===== src/rtl/game_pkg.sv =====
// Shared encodings and helpers for the two-player memory game turn controller.
package game_pkg;

    typedef enum logic [2:0] {
        ST_IDLE    = 3'd0,
        ST_CLR1    = 3'd1,
        ST_P1_TURN = 3'd2,
        ST_CLR2    = 3'd3,
        ST_P2_TURN = 3'd4,
        ST_DONE    = 3'd5
    } state_e;

    localparam logic [1:0] TURN_NONE = 2'b00;
    localparam logic [1:0] TURN_P1   = 2'b01;
    localparam logic [1:0] TURN_P2   = 2'b10;

    localparam logic [1:0] WIN_NONE  = 2'b00;
    localparam logic [1:0] WIN_P1    = 2'b01;
    localparam logic [1:0] WIN_P2    = 2'b10;
    localparam logic [1:0] WIN_TIE   = 2'b11;

    localparam logic [2:0] SCORE_MAX = 3'd7;

    function automatic logic [2:0] sat_inc3(input logic [2:0] v);
        if (v == SCORE_MAX) begin
            return SCORE_MAX;
        end else begin
            return v + 3'd1;
        end
    endfunction

    function automatic logic [1:0] win_code(input logic [2:0] s1, input logic [2:0] s2);
        if (s1 > s2) begin
            return WIN_P1;
        end else if (s2 > s1) begin
            return WIN_P2;
        end else begin
            return WIN_TIE;
        end
    endfunction

endpackage


===== src/rtl/game_turn_ctrl_if.sv =====
// Player/compare-logic and Timer1s side of the turn controller.
// master = surrounding game logic, slave = game_turn_ctrl.
interface game_turn_ctrl_if #(
    parameter int TW = 11
);
    logic          Begin;
    logic          P1_Done;
    logic          P1_Match;
    logic          P2_Done;
    logic          P2_Match;
    logic [TW-1:0] Timer_Out;
    logic          Timer_Start;
    logic [1:0]    Turn;
    logic [2:0]    P1_Score;
    logic [2:0]    P2_Score;
    logic [2:0]    Round;
    logic          Timeout;
    logic          Game_Over;
    logic [1:0]    Winner;

    modport master (
        output Begin, P1_Done, P1_Match, P2_Done, P2_Match, Timer_Out,
        input  Timer_Start, Turn, P1_Score, P2_Score, Round, Timeout, Game_Over, Winner
    );

    modport slave (
        input  Begin, P1_Done, P1_Match, P2_Done, P2_Match, Timer_Out,
        output Timer_Start, Turn, P1_Score, P2_Score, Round, Timeout, Game_Over, Winner
    );
endinterface


===== src/rtl/score_counter.sv =====
// 3-bit saturating score counter; clear has priority over increment.
module score_counter
    import game_pkg::*;
(
    input  logic       clk_i,
    input  logic       rst_ni,
    input  logic       clr_i,
    input  logic       inc_i,
    output logic [2:0] cnt_o
);

    logic [2:0] cnt_q;
    logic [2:0] cnt_d;

    // next count: clear, saturating increment or hold
    always_comb begin
        cnt_d = cnt_q;
        if (clr_i) begin
            cnt_d = 3'd0;
        end else if (inc_i) begin
            cnt_d = sat_inc3(cnt_q);
        end else begin
            cnt_d = cnt_q;
        end
    end

    // count register
    always_ff @(posedge clk_i or negedge rst_ni) begin
        if (!rst_ni) begin
            cnt_q <= 3'd0;
        end else begin
            cnt_q <= cnt_d;
        end
    end

    assign cnt_o = cnt_q;

endmodule


===== src/rtl/game_turn_ctrl.sv =====
// Round/turn controller: allocates the shared seconds timer to one player at a
// time, closes turns on submission or timeout, keeps scores and rounds, declares the winner.
module game_turn_ctrl
    import game_pkg::*;
#(
    parameter int TURN_LIMIT = 10,
    parameter int TW         = 11,
    parameter int ROUNDS     = 4
) (
    input logic             Clk,
    input logic             Rst,
    game_turn_ctrl_if.slave bus
);

    localparam logic [TW-1:0] LIMIT      = TW'(TURN_LIMIT);
    localparam logic [2:0]    LAST_ROUND = 3'(ROUNDS);

    state_e     state_q, state_d;
    logic [2:0] round_q, round_d;
    logic       tstart_q, tstart_d;
    logic       timeout_q, timeout_d;
    logic       over_q, over_d;
    logic [1:0] turn_q, turn_d;
    logic [1:0] winner_q, winner_d;

    logic       score_clr_s;
    logic       p1_inc_s;
    logic       p2_inc_s;
    logic       expired_s;
    logic [2:0] p1_score_s;
    logic [2:0] p2_score_s;
    logic [2:0] p2_next_s;

    assign expired_s = (bus.Timer_Out >= LIMIT);

    // next state and registered-output values; a Done always beats a same-cycle timeout
    always_comb begin
        state_d     = state_q;
        round_d     = round_q;
        tstart_d    = 1'b0;
        timeout_d   = 1'b0;
        over_d      = 1'b0;
        turn_d      = TURN_NONE;
        winner_d    = WIN_NONE;
        score_clr_s = 1'b0;
        p1_inc_s    = 1'b0;
        p2_inc_s    = 1'b0;
        p2_next_s   = p2_score_s;
        case (state_q)
            ST_IDLE: begin
                if (bus.Begin) begin
                    score_clr_s = 1'b1;
                    round_d     = 3'd1;
                    state_d     = ST_CLR1;
                end else begin
                    state_d     = ST_IDLE;
                end
            end
            ST_CLR1: begin
                state_d  = ST_P1_TURN;
                tstart_d = 1'b1;
                turn_d   = TURN_P1;
            end
            ST_P1_TURN: begin
                if (bus.P1_Done || expired_s) begin
                    p1_inc_s  = bus.P1_Done & bus.P1_Match;
                    timeout_d = ~bus.P1_Done;
                    state_d   = ST_CLR2;
                end else begin
                    tstart_d  = 1'b1;
                    turn_d    = TURN_P1;
                end
            end
            ST_CLR2: begin
                state_d  = ST_P2_TURN;
                tstart_d = 1'b1;
                turn_d   = TURN_P2;
            end
            ST_P2_TURN: begin
                if (bus.P2_Done || expired_s) begin
                    p2_inc_s  = bus.P2_Done & bus.P2_Match;
                    timeout_d = ~bus.P2_Done;
                    p2_next_s = p2_inc_s ? sat_inc3(p2_score_s) : p2_score_s;
                    if (round_q == LAST_ROUND) begin
                        // winner must see the final P2 update landing on this same edge
                        state_d  = ST_DONE;
                        over_d   = 1'b1;
                        winner_d = win_code(p1_score_s, p2_next_s);
                    end else begin
                        round_d  = round_q + 3'd1;
                        state_d  = ST_CLR1;
                    end
                end else begin
                    tstart_d = 1'b1;
                    turn_d   = TURN_P2;
                end
            end
            ST_DONE: begin
                if (bus.Begin) begin
                    score_clr_s = 1'b1;
                    round_d     = 3'd1;
                    state_d     = ST_CLR1;
                end else begin
                    over_d      = 1'b1;
                    winner_d    = winner_q;
                end
            end
            default: begin
                state_d = ST_IDLE;
                round_d = 3'd0;
            end
        endcase
    end

    // state and output registers
    always_ff @(posedge Clk or negedge Rst) begin
        if (!Rst) begin
            state_q   <= ST_IDLE;
            round_q   <= 3'd0;
            tstart_q  <= 1'b0;
            timeout_q <= 1'b0;
            over_q    <= 1'b0;
            turn_q    <= TURN_NONE;
            winner_q  <= WIN_NONE;
        end else begin
            state_q   <= state_d;
            round_q   <= round_d;
            tstart_q  <= tstart_d;
            timeout_q <= timeout_d;
            over_q    <= over_d;
            turn_q    <= turn_d;
            winner_q  <= winner_d;
        end
    end

    score_counter u_p1_score (
        .clk_i  (Clk),
        .rst_ni (Rst),
        .clr_i  (score_clr_s),
        .inc_i  (p1_inc_s),
        .cnt_o  (p1_score_s)
    );

    score_counter u_p2_score (
        .clk_i  (Clk),
        .rst_ni (Rst),
        .clr_i  (score_clr_s),
        .inc_i  (p2_inc_s),
        .cnt_o  (p2_score_s)
    );

    assign bus.Timer_Start = tstart_q;
    assign bus.Turn        = turn_q;
    assign bus.P1_Score    = p1_score_s;
    assign bus.P2_Score    = p2_score_s;
    assign bus.Round       = round_q;
    assign bus.Timeout     = timeout_q;
    assign bus.Game_Over   = over_q;
    assign bus.Winner      = winner_q;

endmodule


===== src/flat_wrapper.sv =====
// flat-port wrapper written by rule: the top's interface ports become plain ports
module game_turn_ctrl_flat import game_pkg::*;
#(
    parameter int TURN_LIMIT = 10,
    parameter int TW         = 11,
    parameter int ROUNDS     = 4
)
  (Clk, Rst, bus_Begin, bus_P1_Done, bus_P1_Match, bus_P2_Done, bus_P2_Match, bus_Timer_Out, bus_Timer_Start, bus_Turn, bus_P1_Score, bus_P2_Score, bus_Round, bus_Timeout, bus_Game_Over, bus_Winner);
  game_turn_ctrl_if #(.TW(TW)) bus_i ();
  input logic Clk;
  input logic Rst;
  input wire logic [$bits(bus_i.Begin)-1:0] bus_Begin;
  input wire logic [$bits(bus_i.P1_Done)-1:0] bus_P1_Done;
  input wire logic [$bits(bus_i.P1_Match)-1:0] bus_P1_Match;
  input wire logic [$bits(bus_i.P2_Done)-1:0] bus_P2_Done;
  input wire logic [$bits(bus_i.P2_Match)-1:0] bus_P2_Match;
  input wire logic [$bits(bus_i.Timer_Out)-1:0] bus_Timer_Out;
  output wire logic [$bits(bus_i.Timer_Start)-1:0] bus_Timer_Start;
  output wire logic [$bits(bus_i.Turn)-1:0] bus_Turn;
  output wire logic [$bits(bus_i.P1_Score)-1:0] bus_P1_Score;
  output wire logic [$bits(bus_i.P2_Score)-1:0] bus_P2_Score;
  output wire logic [$bits(bus_i.Round)-1:0] bus_Round;
  output wire logic [$bits(bus_i.Timeout)-1:0] bus_Timeout;
  output wire logic [$bits(bus_i.Game_Over)-1:0] bus_Game_Over;
  output wire logic [$bits(bus_i.Winner)-1:0] bus_Winner;
  assign bus_i.Begin = bus_Begin;
  assign bus_i.P1_Done = bus_P1_Done;
  assign bus_i.P1_Match = bus_P1_Match;
  assign bus_i.P2_Done = bus_P2_Done;
  assign bus_i.P2_Match = bus_P2_Match;
  assign bus_i.Timer_Out = bus_Timer_Out;
  assign bus_Timer_Start = bus_i.Timer_Start;
  assign bus_Turn = bus_i.Turn;
  assign bus_P1_Score = bus_i.P1_Score;
  assign bus_P2_Score = bus_i.P2_Score;
  assign bus_Round = bus_i.Round;
  assign bus_Timeout = bus_i.Timeout;
  assign bus_Game_Over = bus_i.Game_Over;
  assign bus_Winner = bus_i.Winner;
  game_turn_ctrl #(.TURN_LIMIT(TURN_LIMIT), .TW(TW), .ROUNDS(ROUNDS)) u_core (.Clk(Clk), .Rst(Rst), .bus(bus_i));
endmodule

===== config.mk =====
export PLATFORM = ihp-sg13g2
export DESIGN_NAME = game_turn_ctrl_flat
export DESIGN_NICKNAME = d
export VERILOG_FILES = /design/src/rtl/game_pkg.sv /design/src/rtl/game_turn_ctrl_if.sv /design/src/rtl/score_counter.sv /design/src/rtl/game_turn_ctrl.sv /design/src/flat_wrapper.sv
export SDC_FILE = /design/constraint.sdc
export NUM_CORES = 1
export LEC_CHECK = 0
export BUFFER_PORTS_ARGS = -buffer_cell sg13g2_buf_2
export CAP_MARGIN = 20
export CELL_PAD_IN_SITES_DETAIL_PLACEMENT = 1
export CELL_PAD_IN_SITES_GLOBAL_PLACEMENT = 2
export CORE_MARGIN = 20
export CORE_UTILIZATION = 30
export CTS_CLUSTER_SIZE = 8
export DETAILED_ROUTE_END_ITERATION = 7
export PLACE_DENSITY_LB_ADDON = 0.15
export SLEW_MARGIN = 10
export SYNTH_ARGS = -nofsm -noshare
export SYNTH_HDL_FRONTEND = slang
export SYNTH_SLANG_ARGS = --single-unit

===== constraint.sdc =====
create_clock -name Clk -period 1.2 [get_ports Clk]
set_clock_uncertainty 0.15 [all_clocks]
set_input_delay 0.12 -clock Clk [delete_from_list [all_inputs] [get_ports Clk]]
set_output_delay 0.12 -clock Clk [all_outputs]
set_load 0.01 [all_outputs]

==> flow_metrics.env, run 1 <==
export IMPL_status="finished clean"
export IMPL_synth_simple_area_share_pct=31.3
export IMPL_drv_fanout=0
export IMPL_synth_xor_area_share_pct=0
export IMPL_crit_path_end_kind="flop"
export IMPL_diodes=0
export IMPL_routabilityCongestion=0.549
export IMPL_clockBufferDepth=2
export IMPL_r2r_end="u_core.u_p1_score.cnt_o[1]"
export IMPL_clockPowerShare_pct=13.5
export IMPL_fmax_mhz=885
export IMPL_num_vias=1138
export IMPL_dieHeight_um=123
export IMPL_worstSetupPathType="flop to flop"
export IMPL_r2r_start="u_core.state_q[1]"
export IMPL_track_usage_pct=4.63
export IMPL_max_stage_delay_ns=0.21
export IMPL_grt_overflow_total=0
export IMPL_grt_pass1_vias=1211
export IMPL_synth_ff_latch_count=19
export IMPL_period_needed_ns=1.13
export IMPL_synth_distinct_cells=29
export IMPL_netlist_area_um2=2080
export IMPL_grt_max_degree=9
export IMPL_hold_viol=0
export IMPL_dpl_cell_area_um2=2470
export IMPL_gr_usage_metal4_pct=0
export IMPL_stdcell_area_um2=2610
export IMPL_antenna_found_initial=0
export IMPL_hpwl_mm=3.99
export IMPL_synth_comb_area_leader="simple AND/OR/NAND/NOR gates"
export IMPL_pwr_share_seq_pct=52.0
export IMPL_setup_violations=0
export IMPL_synth_compound_area_share_pct=16.1
export IMPL_synth_seq_area_share_pct=44.8
export IMPL_hold_class="input pin to flop"
export IMPL_endpoint="u_core.u_p1_score.cnt_o[1]"
export IMPL_multi_input_area_um2=1040
export IMPL_layout_drive_gt1_share_pct=26.7
export IMPL_viasPerCell=5.84
export IMPL_final_fill_count=499
export IMPL_pin_count=34
export IMPL_yosys_warnings=1
export IMPL_wire_per_inst_um=25.5
export IMPL_cp_top_family="simple AND/OR/NAND/NOR gates"
export IMPL_drv_cap=0
export IMPL_finalMaxSlewViolations=0
export IMPL_die_x_um=123
export IMPL_cp_cell_sequence="nor2b_1 -> and4_1 -> and2_1 -> nand3_1 -> nor2b_1"
export IMPL_cts_num_sinks=19
export IMPL_finalCritPeriodShare_pct=94.2
export IMPL_swShare_pct=29.3
export IMPL_p_total_uw=2310
export IMPL_arrival_ns=1.06
export IMPL_syn2layout_area_growth_pct=25.3
export IMPL_syn_area_per_cell_um2=14.9
export IMPL_slowest_stage="and4_1"
export IMPL_grt_util_metal3_pct=7.43
export IMPL_crit_start="u_core.state_q[1]"
export IMPL_drc_errors=0
export IMPL_reg2reg_slack_ns=0.07
export IMPL_ir_drop_mv=3.36
export IMPL_worst_pin_slew_ns=0.205
export IMPL_nets=214
export IMPL_fin_ws_ns=0.0695
export IMPL_tap_cells=0
export IMPL_cts_buffers_inserted=5
export IMPL_crit_path_start_kind="flop"
export IMPL_critical_path_peak_fanout=4
export IMPL_p_comb_share_pct=34.5
export IMPL_cp_required_ns=1.13
export IMPL_path_common_cell="nor2b_1"
export IMPL_syn_inst=140
export IMPL_dp_slack_ns=-0.0484
export IMPL_dieArea_um2=15200
export IMPL_top_usage_layer="Metal2"
export IMPL_grt_pass1_wl_mm=7.78
export IMPL_routed_wl_mm=4.98
export IMPL_port_buffers=32
export IMPL_cts_clk_slew_worst_paths_ns=0.04
export IMPL_h_tree_depth=2
export IMPL_syn_nets=158
export IMPL_drt_iter0_markers=47
export IMPL_first_pass_iters=4
export IMPL_slew_headroom_pct=91.8
export IMPL_r2r_cells=5
export IMPL_layout_commonest_cell="buf_2"
export IMPL_grtUsagemetal2_pct=11.6
export IMPL_initial_utilization_pct=31.5
export IMPL_ant_nets=0
export IMPL_fp_coreArea_um2=6590
export IMPL_mostFrequentLayoutCells="buf_2 (36), dfrbpq_1 (18), buf_1 (15), a21oi_1 (14), o21ai_1 (13)"
export IMPL_crit_buf_inv=0
export IMPL_setup_tns_ns=0
export IMPL_muxShareOfSynthArea_pct=1.75
export IMPL_power_density_nw_per_um2=886
export IMPL_cts_tree="built"
export IMPL_p_switching_uw=677
export IMPL_placementRows=21
export IMPL_seqCellArea_um2=933
export IMPL_clk_latency_ns=0.19
export IMPL_leakagePower_uw=0.242
export IMPL_intPower_uw=1630
export IMPL_cp_num_cells=5
export IMPL_clockRootBuffer="buf_4"
[synthesized netlist by cell type]
cell,count,area share (%)
and2_1,8,3.5
o21ai_1,13,5.7
nor3_1,5,2.2
mux2_1,2,1.7
a22oi_1,2,1.0
nand4_1,3,1.6
inv_4,1,0.52
nor2b_1,7,3.1
a21o_1,3,1.8
nand2_1,10,3.5
buf_8,1,1.1
inv_1,10,2.6
a21oi_1,14,6.1
nor4_1,3,1.6
dfrbpq_1,19,45
nor2_1,11,3.8
nand3_1,7,3.1
nor4_2,2,2.1
nand2b_1,4,1.7
buf_2,1,0.44
or2_1,3,1.3
nand3b_1,1,0.61
buf_4,1,0.70
and4_1,2,1.4
and3_1,1,0.61
buf_1,2,0.70
nor3_2,1,0.79
nand2_2,1,0.52
a221oi_1,2,1.4
[through the flow]
step	utilization, %	hold slack (ns)	std cells
floorplan	-	0.0670	140
global placement	37.4	0.165	187
detailed placement	37.4	0.174	187
CTS	39.1	0.0266	194
global route	39.5	0.0386	195
finish	39.5	0.0211	195
[flip-flops by register name, summed over array words and instances (netlist names)]
register	count
u_core.u_p1_score.cnt_o	3
u_core.bus.Winner	2
u_core.u_p2_score.cnt_o	3
u_core.bus.Timeout	1
u_core.bus.Turn	2
u_core.state_q	3
u_core.bus.Round	3
u_core.bus.Game_Over	1
u_core.bus.Timer_Start	1
[how the worst min path moves through the flow]
stage / cells after the start / slack (ns) / end / startpoint
after floorplan: 0 / 0.07 / u_core.bus.Game_Over / Rst
after global placement: 2 / 0.16 / u_core.bus.Round[2] / u_core.bus.Round[2]
after detailed placement: 2 / 0.17 / u_core.bus.Winner[0] / u_core.bus.Winner[0]
after CTS: 4 / 0.03 / u_core.bus.Turn[0] / bus_P1_Done
after global routing: 4 / 0.04 / u_core.bus.Turn[0] / bus_P1_Done
final: 4 / 0.02 / u_core.bus.Turn[0] / bus_P1_Done
[routing by layer]
layer   routed length [um]  part of all wire [%]  vias to the layer above
Metal1                   -                     -                      613
Metal4                  18                  0.36                        0
Metal3                2270                    46                        6
Metal5                   0                     0                        -
Metal2                2690                    54                      519
[power by group through the flow]
stage / sequential, uW / clock, uW / combinational [uW]
finish: 1200 / 311 / 797
CTS: 1200 / 321 / 795
global placement: 1200 / 0 / 758
detailed placement: 1200 / 0 / 775
floorplan: 1200 / 0 / 484
global route: 1220 / 352 / 886
[logic make-up after synthesis]
family | count (synthesis)
buffers and inverters | 16
AND/OR/NAND/NOR | 69
flip-flops | 19
AO/OA/AOI/OAI | 34
multiplexers | 2
[layout make-up]
class | count | area share [%]
multi-input combinational | 105 | 39.9
sequential | 19 | 35.8
inverter | 11 | 2.51
timing repair buffer | 54 | 18.8
clock buffer | 5 | 2.79
clock inverter | 1 | 0.209
[worst min-delay path, cell delays in order]
cell and delay, ns:
buf_2 0.06, nor3_1 0.05, nand2_1 0.04, a21oi_1 0.05
[what timing repair did]
item / in CTS / in global routing
setup endpoints to repair: 3 / 6
pin swaps: 0 / 3
endpoints found under the hold margin: 1 / 0
hold buffers: 1 / 0
gates resized for setup: 3 / 4
setup buffers: 0 / 1
gates cloned: 0 / 0
(Power assumes the default switching activity.)
==> run 2, diff against run 1 <==
==> constraint.sdc (replaced) <==
create_clock -name Clk -period 1.2 [get_ports Clk]
set_clock_uncertainty 0.15 [all_clocks]
set_input_delay 0 -clock Clk [delete_from_list [all_inputs] [get_ports Clk]]
set_output_delay 0 -clock Clk [all_outputs]
set_load 0.01 [all_outputs]
==> run 2 against run 1 <==
- the run now ends with negative hold slack unresolved
- routed wire length rose by 0.12%
- sequential cell count did not move
- combinational power grew 1%
==> flow_metrics.env, run 2 (synthesized netlist as in run 1, its figures left out) <==
export IMPL_status="complete, but fails checks"
export IMPL_violations="negative hold slack"
export IMPL_layout_drive_gt1_share_pct=25.5
export IMPL_power_density_nw_per_um2=862
export IMPL_grt_max_degree=9
export IMPL_worst_hold_path_num_cells=5
export IMPL_drv_cap=0
export IMPL_cp_top_family="simple AND/OR/NAND/NOR gates"
export IMPL_worstSetupPathType="flop to flop"
export IMPL_track_usage_pct=4.57
export IMPL_max_stage_delay_ns=0.22
export IMPL_cts_clk_slew_worst_paths_ns=0.04
export IMPL_initial_utilization_pct=31.5
export IMPL_drc_errors=0
export IMPL_die_x_um=123
export IMPL_cts_num_sinks=19
export IMPL_dieHeight_um=123
export IMPL_r2r_cells=6
export IMPL_syn2layout_area_growth_pct=29.1
export IMPL_pin_count=34
export IMPL_antenna_found_initial=0
export IMPL_cp_required_ns=1.12
export IMPL_hold_end="u_core.bus.Turn[1]"
export IMPL_grt_pass1_wl_mm=7.78
export IMPL_r2r_start="u_core.state_q[2]"
export IMPL_cts_buffers_inserted=5
export IMPL_finalCritPeriodShare_pct=96.6
export IMPL_first_pass_iters=4
export IMPL_placed_cells=183
export IMPL_fin_worst_hold_slack_ns=-0.0113
export IMPL_fmax_mhz=862
export IMPL_routed_wl_mm=4.99
export IMPL_setup_violations=0
export IMPL_leakagePower_uw=0.238
export IMPL_dieArea_um2=15200
export IMPL_clockBufferDepth=2
export IMPL_viasPerCell=5.80
export IMPL_grt_pass1_vias=1262
export IMPL_tap_cells=0
export IMPL_crit_buf_inv=1
export IMPL_slowest_stage="dfrbpq_2"
export IMPL_grt_overflow_total=0
export IMPL_clockRootBuffer="buf_4"
export IMPL_finalNonFillerCells=200
export IMPL_crit_path_start_kind="flop"
export IMPL_drt_iter0_markers=62
export IMPL_cp_cell_sequence="nand2b_1 -> nor4_2 -> buf_1 -> nand3_1 -> a21o_1 -> nand3_1"
export IMPL_diodes=0
export IMPL_ant_nets=0
export IMPL_drv_fanout=0
export IMPL_wire_per_inst_um=24.9
export IMPL_worst_pin_slew_ns=0.194
export IMPL_critical_path_peak_fanout=7
export IMPL_routabilityCongestion=0.548
export IMPL_port_buffers=32
export IMPL_nets=219
export IMPL_path_common_cell="nand3_1"
export IMPL_h_tree_depth=2
export IMPL_layout_commonest_cell="buf_2"
export IMPL_reg2reg_slack_ns=0.04
export IMPL_ir_drop_mv=4.17
export IMPL_crit_path_end_kind="flop"
export IMPL_finalMaxSlewViolations=0
export IMPL_hp_start="bus_Timer_Out[8]"
export IMPL_hpwl_mm=3.97
export IMPL_mostFrequentLayoutCells="buf_2 (33), buf_1 (19), dfrbpq_1 (16), a21oi_1 (14), o21ai_1 (13)"
export IMPL_r2r_end="u_core.bus.Winner[0]"
export IMPL_hold_class="input pin to flop"
export IMPL_clk_latency_ns=0.18
export IMPL_setup_tns_ns=0
export IMPL_hold_viol=2
export IMPL_cts_tree="built"
export IMPL_arrival_ns=1.08
export IMPL_slew_headroom_pct=92.3
export IMPL_placementRows=21
export IMPL_period_needed_ns=1.16
export IMPL_num_vias=1160
export IMPL_fp_coreArea_um2=6590
[run 2: tightest hold or removal path: stages]
cell     delay, ns
buf_2         0.05
nor3_2        0.03
nand4_1       0.06
or2_1         0.10
nand2_1       0.05
[run 2: how the worst max path moves through the flow]
stage	slack (ns)	end	cells after the start	start
finish	0.04	u_core.bus.Winner[0]	6	u_core.state_q[2]
global route	-0.03	u_core.bus.Winner[0]	6	u_core.state_q[2]
CTS	0.008	u_core.bus.Round[0]	5	u_core.state_q[2]
detailed placement	0.03	u_core.u_p2_score.cnt_o[0]	5	u_core.state_q[2]
global placement	0.04	u_core.u_p2_score.cnt_o[0]	5	u_core.state_q[2]
floorplan	0.10	u_core.bus.Winner[0]	6	u_core.state_q[0]
[run 2: per-layer routing]
layer   GRT usage, %  vias up  wire length, um
Metal2          11.2      519             2620
Metal4             0        0               82
Metal1             -      625                -
Metal3          7.49       16             2280
Metal5             0        -                0
[run 2: layout make-up]
type / instances / area [um^2]
sequential: 19 / 936
multi-input combinational: 105 / 1050
inverter: 11 / 65.3
fill: 486 / 3910
clock buffer: 5 / 72.6
timing repair buffer: 59 / 559
clock inverter: 1 / 5.44
[run 2: repair_timing]
item | CTS | global route
hold buffers | 6 | 0
setup buffers | 0 | 5
endpoints found under the setup margin | 0 | 10
endpoints found under the hold margin | 12 | 0
resized for setup | 0 | 7
[run 2: power breakdown]
part           switching, uW  internal [uW]  total (uW)
Clock                    143            156         299
Sequential               102           1110        1210
Combinational            432            373         805
[run 2: stage by stage]
step / total power (uW) / utilization [%] / instance area, um^2 / setup WS, ns
global placement: 1950 / 37.0 / 2440 / 0.0406
CTS: 2290 / 39.7 / 2620 / 0.00779
global route: 2470 / 40.7 / 2690 / -0.0283
detailed placement: 1970 / 37.0 / 2440 / 0.0336
finish: 2320 / 40.7 / 2690 / 0.0405
floorplan: 1690 / - / 2080 / 0.102
